`config.mk`:
```
export PLATFORM = ihp-sg13g2
export DESIGN_NAME = spike_count_classifier
export DESIGN_NICKNAME = d
export VERILOG_FILES = /design/src/rtl/spike_count_classifier.sv
export SDC_FILE = /design/constraint.sdc
export NUM_CORES = 1
export LEC_CHECK = 0
export BUFFER_PORTS_ARGS = -buffer_cell sg13g2_buf_2
export CAP_MARGIN = 5
export CORE_MARGIN = 20
export CORE_UTILIZATION = 67
export CTS_BUF_LIST = sg13g2_buf_2
export DETAILED_ROUTE_END_ITERATION = 8
export GPL_TIMING_DRIVEN = 0
export HOLD_SLACK_MARGIN = 0.03
export PLACE_DENSITY_LB_ADDON = 0.25
export SLEW_MARGIN = 20
export SYNTH_ARGS = -nofsm -noshare
export SYNTH_HDL_FRONTEND = slang
export SYNTH_SLANG_ARGS = --single-unit
export TNS_END_PERCENT = 20
```
`constraint.sdc`:
```
create_clock -name clk -period 2.49 [get_ports clk]
set_input_delay 0.249 -clock clk [delete_from_list [all_inputs] [get_ports clk]]
set_output_delay 0.249 -clock clk [all_outputs]
set_load 0.01 [all_outputs]
```
`src/rtl/spike_count_classifier.sv`:
```
// Purpose: counts spikes per output line over a fixed window and reports the line with the most spikes.
// Latency: result_valid rises WINDOW+NUM_OUTPUTS edges after the edge that accepts start.
// Backpressure: the result is held in DONE until result_ready; start is ignored until the block is back in IDLE.
//
// Ports:
//   clk, rst           clock and asynchronous active-low reset
//   start              begin one window (sampled only in IDLE)
//   spike_in           one spike bit per network output neuron
//   busy               high in COUNT, COMPARE and DONE
//   result_valid       high in DONE; result_ready completes the handshake
//   class_out          index of the winning line (lowest index on ties)
//   count_out          spike count of the winning line
//   no_spike           every line counted zero in the window
module spike_count_classifier #(
  parameter int NUM_OUTPUTS = 1,
  parameter int WINDOW      = 100,
  parameter int COUNT_WIDTH = 8,
  localparam int CLASS_WIDTH = (NUM_OUTPUTS > 1) ? $clog2(NUM_OUTPUTS) : 1
) (
  input  logic                   clk,
  input  logic                   rst,
  input  logic                   start,
  input  logic [NUM_OUTPUTS-1:0] spike_in,
  output logic                   busy,
  output logic                   result_valid,
  input  logic                   result_ready,
  output logic [CLASS_WIDTH-1:0] class_out,
  output logic [COUNT_WIDTH-1:0] count_out,
  output logic                   no_spike
);

  localparam logic [15:0]            TIMER_LOAD = 16'(WINDOW - 1);
  localparam logic [COUNT_WIDTH-1:0] CNT_MAX    = {COUNT_WIDTH{1'b1}};
  localparam logic [CLASS_WIDTH-1:0] LAST_IDX   = CLASS_WIDTH'(NUM_OUTPUTS - 1);

  typedef enum logic [1:0] {
    IDLE    = 2'd0,
    COUNT   = 2'd1,
    COMPARE = 2'd2,
    DONE    = 2'd3
  } state_t;

  state_t state_q, state_d;

  logic [COUNT_WIDTH-1:0] cnt [NUM_OUTPUTS];
  logic [15:0]            timer;
  logic [CLASS_WIDTH-1:0] scan_idx;
  logic [COUNT_WIDTH-1:0] best_cnt;
  logic [CLASS_WIDTH-1:0] best_idx;

  // Running-best candidate including the counter scanned this cycle. Strict
  // greater-than keeps the earlier (lower) index on ties.
  logic                   cand_gt;
  logic [COUNT_WIDTH-1:0] cand_cnt;
  logic [CLASS_WIDTH-1:0] cand_idx;
  logic                   last_scan;

  assign cand_gt   = cnt[scan_idx] > best_cnt;
  assign cand_cnt  = cand_gt ? cnt[scan_idx] : best_cnt;
  assign cand_idx  = cand_gt ? scan_idx : best_idx;
  assign last_scan = (scan_idx == LAST_IDX);

  always_ff @(posedge clk or negedge rst) begin
    if (!rst) state_q <= IDLE;
    else      state_q <= state_d;
  end

  always_comb begin
    state_d      = state_q;
    busy         = 1'b0;
    result_valid = 1'b0;
    case (state_q)
      IDLE: begin
        if (start) state_d = COUNT;
      end
      COUNT: begin
        busy = 1'b1;
        if (timer == 16'd0) state_d = COMPARE;
      end
      COMPARE: begin
        busy = 1'b1;
        if (last_scan) state_d = DONE;
      end
      DONE: begin
        busy         = 1'b1;
        result_valid = 1'b1;
        if (result_ready) state_d = IDLE;
      end
      default: state_d = IDLE;
    endcase
  end

  always_ff @(posedge clk or negedge rst) begin
    if (!rst) begin
      for (int i = 0; i < NUM_OUTPUTS; i++) cnt[i] <= '0;
      timer     <= '0;
      scan_idx  <= '0;
      best_cnt  <= '0;
      best_idx  <= '0;
      class_out <= '0;
      count_out <= '0;
      no_spike  <= 1'b0;
    end else begin
      case (state_q)
        IDLE: begin
          if (start) begin
            for (int i = 0; i < NUM_OUTPUTS; i++) cnt[i] <= '0;
            timer <= TIMER_LOAD;
          end
        end
        COUNT: begin
          for (int i = 0; i < NUM_OUTPUTS; i++) begin
            if (spike_in[i] && (cnt[i] != CNT_MAX)) cnt[i] <= cnt[i] + COUNT_WIDTH'(1);
          end
          if (timer != 16'd0) timer <= timer - 16'd1;
          // Prime the scan so COMPARE starts from index 0 with an empty best.
          scan_idx <= '0;
          best_cnt <= '0;
          best_idx <= '0;
        end
        COMPARE: begin
          best_cnt <= cand_cnt;
          best_idx <= cand_idx;
          scan_idx <= scan_idx + CLASS_WIDTH'(1);
          if (last_scan) begin
            // An all-zero window leaves best at index 0 / count 0.
            class_out <= cand_idx;
            count_out <= cand_cnt;
            no_spike  <= (cand_cnt == '0);
          end
        end
        default: ;
      endcase
    end
  end

endmodule

```
==> impl_metrics.toml, run 1 <==
[sta]
worst_slew_pin_slew_ns = 0.3452
finalCriticalPeriod_ns = 1.690
fin_crit_sh = 0.6785
maxSlewViolCount = 0
hold_violations = 0
fmax_mhz = 591.9
drv_fanout = 0
rsz0062_at_grt = "false"
setup-tns-final_ns = 0
relSlewSlack = 0.8623
fin_skew_ns = 0.01483
setup_viol = 0
hold_slack_ns = 0.2455

[worst_setup_path]
r2r_slack_ns = 0.80
reg2reg_depth = 11
crit_end = "best_idx"
crit_start = "cnt[2]"
r2r_start = "cnt[2]"
critPathArrivalTime_ns = 1.82
critPathCaptureType = "flop"
criticalPathCategory = "flop to flop"
cp_max_fo = 8
critPathRequiredTime_ns = 2.62
worstReg2RegEnd = "best_idx"
worstSetupStartpointType = "flop"

[cts]
clkLatencyLatePin_ns = 0.26
cts_tree = "done"
postCtsSetupBuffers = 0
clk_path_buf_depth = 2
ctsHoldBuffers = 0
cts_htree_levels = 3
clock-sinks = 46
clk_pin_slew_ns = 0.08
cts_inserted_buffers = 9
cts_root_buffer = "buf_2"
ctsResizeCount = 0

[layout]
fin_util = 0.7814
nets = 363
nFillCells = 279
area_growth_pct = 8.368
n_antenna_cell = 0
final_layout_size_suffix_gt1_frac = 0.1089

[grt]
grt_pass1_vias = 2323
gr-total-overflow = 0
grt_max_degree = 9
antenna_found_initial = 0
grt_pass1_wl_mm = 14.45
groute.usage.overall = 0.08077

[route]
totalWireLength_mm = 9.168
ant_nets = 0
viasPerCell = 6.877
wl_per_cell_um = 25.61
drt_pass1_iterations = 4
initialDrtViolationCount = 169
vias = 2462
drc = 0

[logic_synthesis]
ys_seq_area_frac = 0.4661
synth_ff_type = "dfrbpq_1"
ys_ff_latch = 46
syn_avg_cell_area_um2 = 15.70
syn_inst = 308
syn_area_um2 = 4835
yosysWarnings = 1
synth_nets = 313
ys_types = 31

[run_status]
status = "complete, no violations"

[placement]
dp_hpwl_mm = 7.053
portBuffers = 16
place_congestion = 0.4891

[power_and_ir_drop]
power_mw = 2.271
vdd_drop_max_uv = 3932
p_per_area_nw_per_um2 = 433.3
cellLeakagePower_nw = 121.2

[floorplanning]
fp.dieW_um = 125.0
nWellTaps = 0
pin_count = 17
die-area_um2 = 15610
die_y_um = 125.0
fp-row-count = 21
fp.coreArea_um2 = 6706
initial_core_util = 0.7210

[flow_run]
cap_violations = 0

[min_path]
hold_class = "primary input to flop"
==> worst min path at each step <==
stage / depth (start not counted) / slack [ns] / end / start
after global routing: 4 / 0.23 / state_q[1] / result_ready
after floorplan: 1 / 0.27 / timer[15] / timer[15]
after CTS: 4 / 0.24 / state_q[1] / result_ready
final: 4 / 0.25 / state_q[1] / result_ready
after detailed placement: 2 / 0.28 / no_spike / no_spike
after global placement: 2 / 0.27 / count_out[7] / count_out[7]
==> cells in the mapped netlist (4+ instances only) <==
cell      count  share of area
a21oi_1       8          0.015
mux2_1        5          0.019
buf_2         5         0.0094
o21ai_1      47          0.088
dfrbpq_1     46           0.47
nor3_1       10          0.019
nand2_1      39          0.059
a22oi_1      11          0.025
nand3_1      26          0.049
nand2b_1      8          0.015
and3_1        5          0.013
buf_1        13          0.020
nand3b_1     10          0.026
inv_1        11          0.012
nor2b_1       4         0.0075
nor4_1        4         0.0090
xor2_1        4          0.012
a21o_1       11          0.029
nor2_1       12          0.018
and2_1        5         0.0094
==> through the flow <==
step | instances | cell area (um^2) | setup slack [ns]
final | 358 | 5240 | 0.8004
after global routing | 358 | 5240 | 0.6713
after CTS | 358 | 5240 | 0.8350
after detailed placement | 347 | 5147 | 0.8705
after global placement | 324 | 4981 | 1.107
after floorplan | 308 | 4835 | 1.248
==> worst max-delay path, cell delays in order, from the launching register on <==
cell,delay (ns)
dfrbpq_1,0.21
buf_8,0.08
buf_1,0.18
xor2_1,0.11
nor3_1,0.17
a22oi_1,0.11
o21ai_1,0.10
buf_2,0.12
buf_1,0.11
buf_1,0.20
nand3_1,0.12
nand3_1,0.05
==> cells by family (layout without fill, tap and decap cells) <==
family	count (synthesis)	after routing	synth area share
AND/OR/NAND/NOR	139	139	0.2706
multiplexers	6	6	0.02664
AO/OA/AOI/OAI	78	78	0.1598
flip-flops	46	46	0.4661
buffers and inverters	32	82	0.05591
XOR/XNOR	7	7	0.02101
==> state kept, by name (all words and copies together) (netlist names) <==
| name | count |
|---|---|
| timer | 16 |
| best_cnt | 8 |
| cnt | 8 |
| count_out | 8 |
| state_q | 2 |
| best_idx | 1 |
| class_out | 1 |
| no_spike | 1 |
| scan_idx | 1 |
==> metal layers <==
metal,share of wire,GRT usage,routed length [um],vias up
Metal5,0.0028,0,26,-
Metal2,0.52,0.2196,4779,1123
Metal3,0.40,0.1132,3676,110
Metal4,0.075,0.004500,685,4
Metal1,-,-,-,1225
==> cell type report <==
class	count	area (um^2)	area share
multi-input combinational	230	2312	0.4411
sequential	46	2253	0.4301
timing repair buffer	39	312.1	0.05956
buffer	21	210.5	0.04017
clock buffer	9	81.65	0.01558
inverter	11	59.88	0.01143
clock inverter	2	10.89	0.002078
==> power breakdown <==
part	switching, mW	internal (mW)	total (mW)
Sequential	0.0978	1.19	1.29
Combinational	0.419	0.331	0.750
Clock	0.158	0.0741	0.232
==> cells in the final DEF (no fill, tap or decap) <==
cell and count:
nand2_1 39, nor2b_2 2, buf_1 36, mux2_1 5, inv_1 13, nor2_1 12, or4_1 3, nor3_2 1
mux4_1 1, nand3b_1 10, nand4_1 3, or2_1 2, a21oi_1 8, a22oi_1 11, nor4_1 4, and4_1 3
xor2_1 4, and3_1 5, nand2b_1 8, a21o_2 1, buf_8 3, nor4_2 2, and2_1 5, o21ai_1 47
xnor2_1 3, buf_2 30, nor2b_1 4, nor3_1 10, a21o_1 11, dfrbpq_1 46, nand3_1 26
(Power assumes the default switching activity.)
==> inputs of run 2 (changes only) <==
CORE_UTILIZATION = 62   (was 67)
clock period = 1.8 ns   (was 2.49 ns; I/O delays follow)
==> run 2 against run 1 <==
Against the previous run: critical path depth did not move; power rose by 39%; worst setup slack got worse by 0.62 ns; cell count did not move; die area rose by 5.5%; clock skew fell by 0.0059 ns; critical path type unchanged; highest routed layer unchanged.
==> impl_metrics.toml, run 2 (synthesis results as in run 1) <==
[grt]
grt_pass1_wl_mm = 15.04
grt_pass1_vias = 2348
grt_max_degree = 9
antenna_found_initial = 0
groute.usage.overall = 0.08195
gr-total-overflow = 0

[floorplanning]
fp.coreArea_um2 = 7305
nWellTaps = 0
fp-row-count = 22
initial_core_util = 0.6619
fp.dieW_um = 128.3
pin_count = 17
die-area_um2 = 16460
die_y_um = 128.3

[power_and_ir_drop]
vdd_drop_max_uv = 7341
p_per_area_nw_per_um2 = 599.3
cellLeakagePower_nw = 153.0

[sta]
hold_violations = 0
fin_skew_ns = 0.008929
relSlewSlack = 0.8690
finalCriticalPeriod_ns = 1.623
setup-tns-final_ns = 0
maxSlewViolCount = 0
setup_viol = 0
fin_crit_sh = 0.9019
worst_slew_pin_slew_ns = 0.3285
rsz0062_at_grt = "false"
drv_fanout = 0
fmax_mhz = 616.0
hold_slack_ns = 0.1918
timing.final.ws_setup_ns = 0.1765

[layout]
multi_input_area_um2 = 2319
final_common_cell = "o21ai_1"
final_cell_mix = "o21ai_1 (47), dfrbpq_1 (46), nand2_1 (39)"
largest_reg_flops = 16
area_growth_pct = 8.555
nets = 363
top_register = "timer"
final_layout_size_suffix_gt1_frac = 0.1145
seqCellArea_um2 = 2253
n_antenna_cell = 0
nFillCells = 356

[cts]
clk_pin_slew_ns = 0.07
postCtsSetupBuffers = 0
cts_tree = "done"
cts_root_buffer = "buf_2"
clock-sinks = 46
clk_path_buf_depth = 2
cts_htree_levels = 3
clkLatencyLatePin_ns = 0.25
cts_inserted_buffers = 9

[worst_setup_path]
cp_slowest_stage_delay_ns = 0.21
critPathRequiredTime_ns = 1.93
r2r_start = "cnt[2]"
criticalPathCategory = "flop to flop"
crit_start = "cnt[2]"
critPathTopFamily = "buffers and inverters"
worst-path-buf-inv = 5
critPathCaptureType = "flop"
critPathArrivalTime_ns = 1.75
cp_slowest_cell = "dfrbpq_1"
crit_chain = "buf_8 > buf_1 > xor2_1 > nor3_2 > a22oi_1 > o21ai_1 > buf_2 > buf_2 > buf_1 > nand3b_1 > nand3_1"
cp_max_fo = 8
worstSetupStartpointType = "flop"

[flow_run]
cap_violations = 0

[run_status]
status = "complete, no violations"

[route]
initialDrtViolationCount = 137
wl_metal3_mm = 3.809
metal4WireLength_um = 827
drc = 0
vias = 2486
viasPerCell = 6.944
wl_metal2_mm = 4.785
wl_per_cell_um = 26.41
totalWireLength_mm = 9.455
drt_pass1_iterations = 4
ant_nets = 0

[placement]
pre_cts_slack_ns = 0.1431
place_congestion = 0.4888
portBuffers = 16
dp_hpwl_mm = 7.301

[min_path]
hold_class = "primary input to flop"
hp-start = "spike_in"
==> run 2: cell types whose count changed in the layout (fill, tap and decap cells not counted) <==
cell	before	now
buf_1	36	35
nor3_2	1	2
buf_2	30	31
nor3_1	10	9
==> run 2: repair_timing <==
item / CTS / global route
setup endpoints to repair: 0 / 8
gates resized for setup: 0 / 2
hold buffers: 0 / 0
==> run 2: where the power goes <==
group,internal (mW),switching [mW]
Clock,0.103,0.218
Sequential,1.65,0.136
Combinational,0.465,0.576
==> run 2: layout make-up <==
| class | count | share of cell area |
|---|---|---|
| Multi-Input combinational cell | 230 | 0.4418 |
| Sequential cell | 46 | 0.4293 |
| Timing Repair Buffer | 39 | 0.05980 |
| Buffer | 21 | 0.04010 |
| Clock buffer | 9 | 0.01555 |
| Inverter | 11 | 0.01141 |
| Clock inverter | 2 | 0.002074 |
==> run 2: worst paths after layout <==
check                      slack [ns]  depth (start not counted)      endpoint
max                              0.18                         11   best_cnt[3]
min                              0.19                          4        cnt[3]
max reg2reg                      0.18                         11   best_cnt[3]
min reg2reg                      0.30                          2     class_out
max in group asynchronous        1.20                          3     timer[12]
min in group asynchronous        0.25                          2  count_out[4]
==> run 2: metal layers <==
metal / global-route usage / part of all wire / vias up
Metal1: - / - / 1220
Metal4: 0.004635 / 0.087 / 6
Metal5: 0 / 0.0034 / -
Metal3: 0.1127 / 0.40 / 123
Metal2: 0.2251 / 0.51 / 1137
==> run 2: metrics by stage <==
stage | total power, mW | util | cells | cell area (um^2)
after floorplan | 2.528 | - | 308 | 4835
after global placement | 2.724 | 0.6818 | 324 | 4981
after detailed placement | 2.824 | 0.7047 | 347 | 5147
after CTS | 3.126 | 0.7173 | 358 | 5240
after global routing | 3.297 | 0.7186 | 358 | 5249
final | 3.146 | 0.7186 | 358 | 5249
==> run 2: worst min-delay path: stages <==
cell     delay [ns]
buf_2          0.06
nand2_1        0.06
nor3_1         0.05
a21o_1         0.07
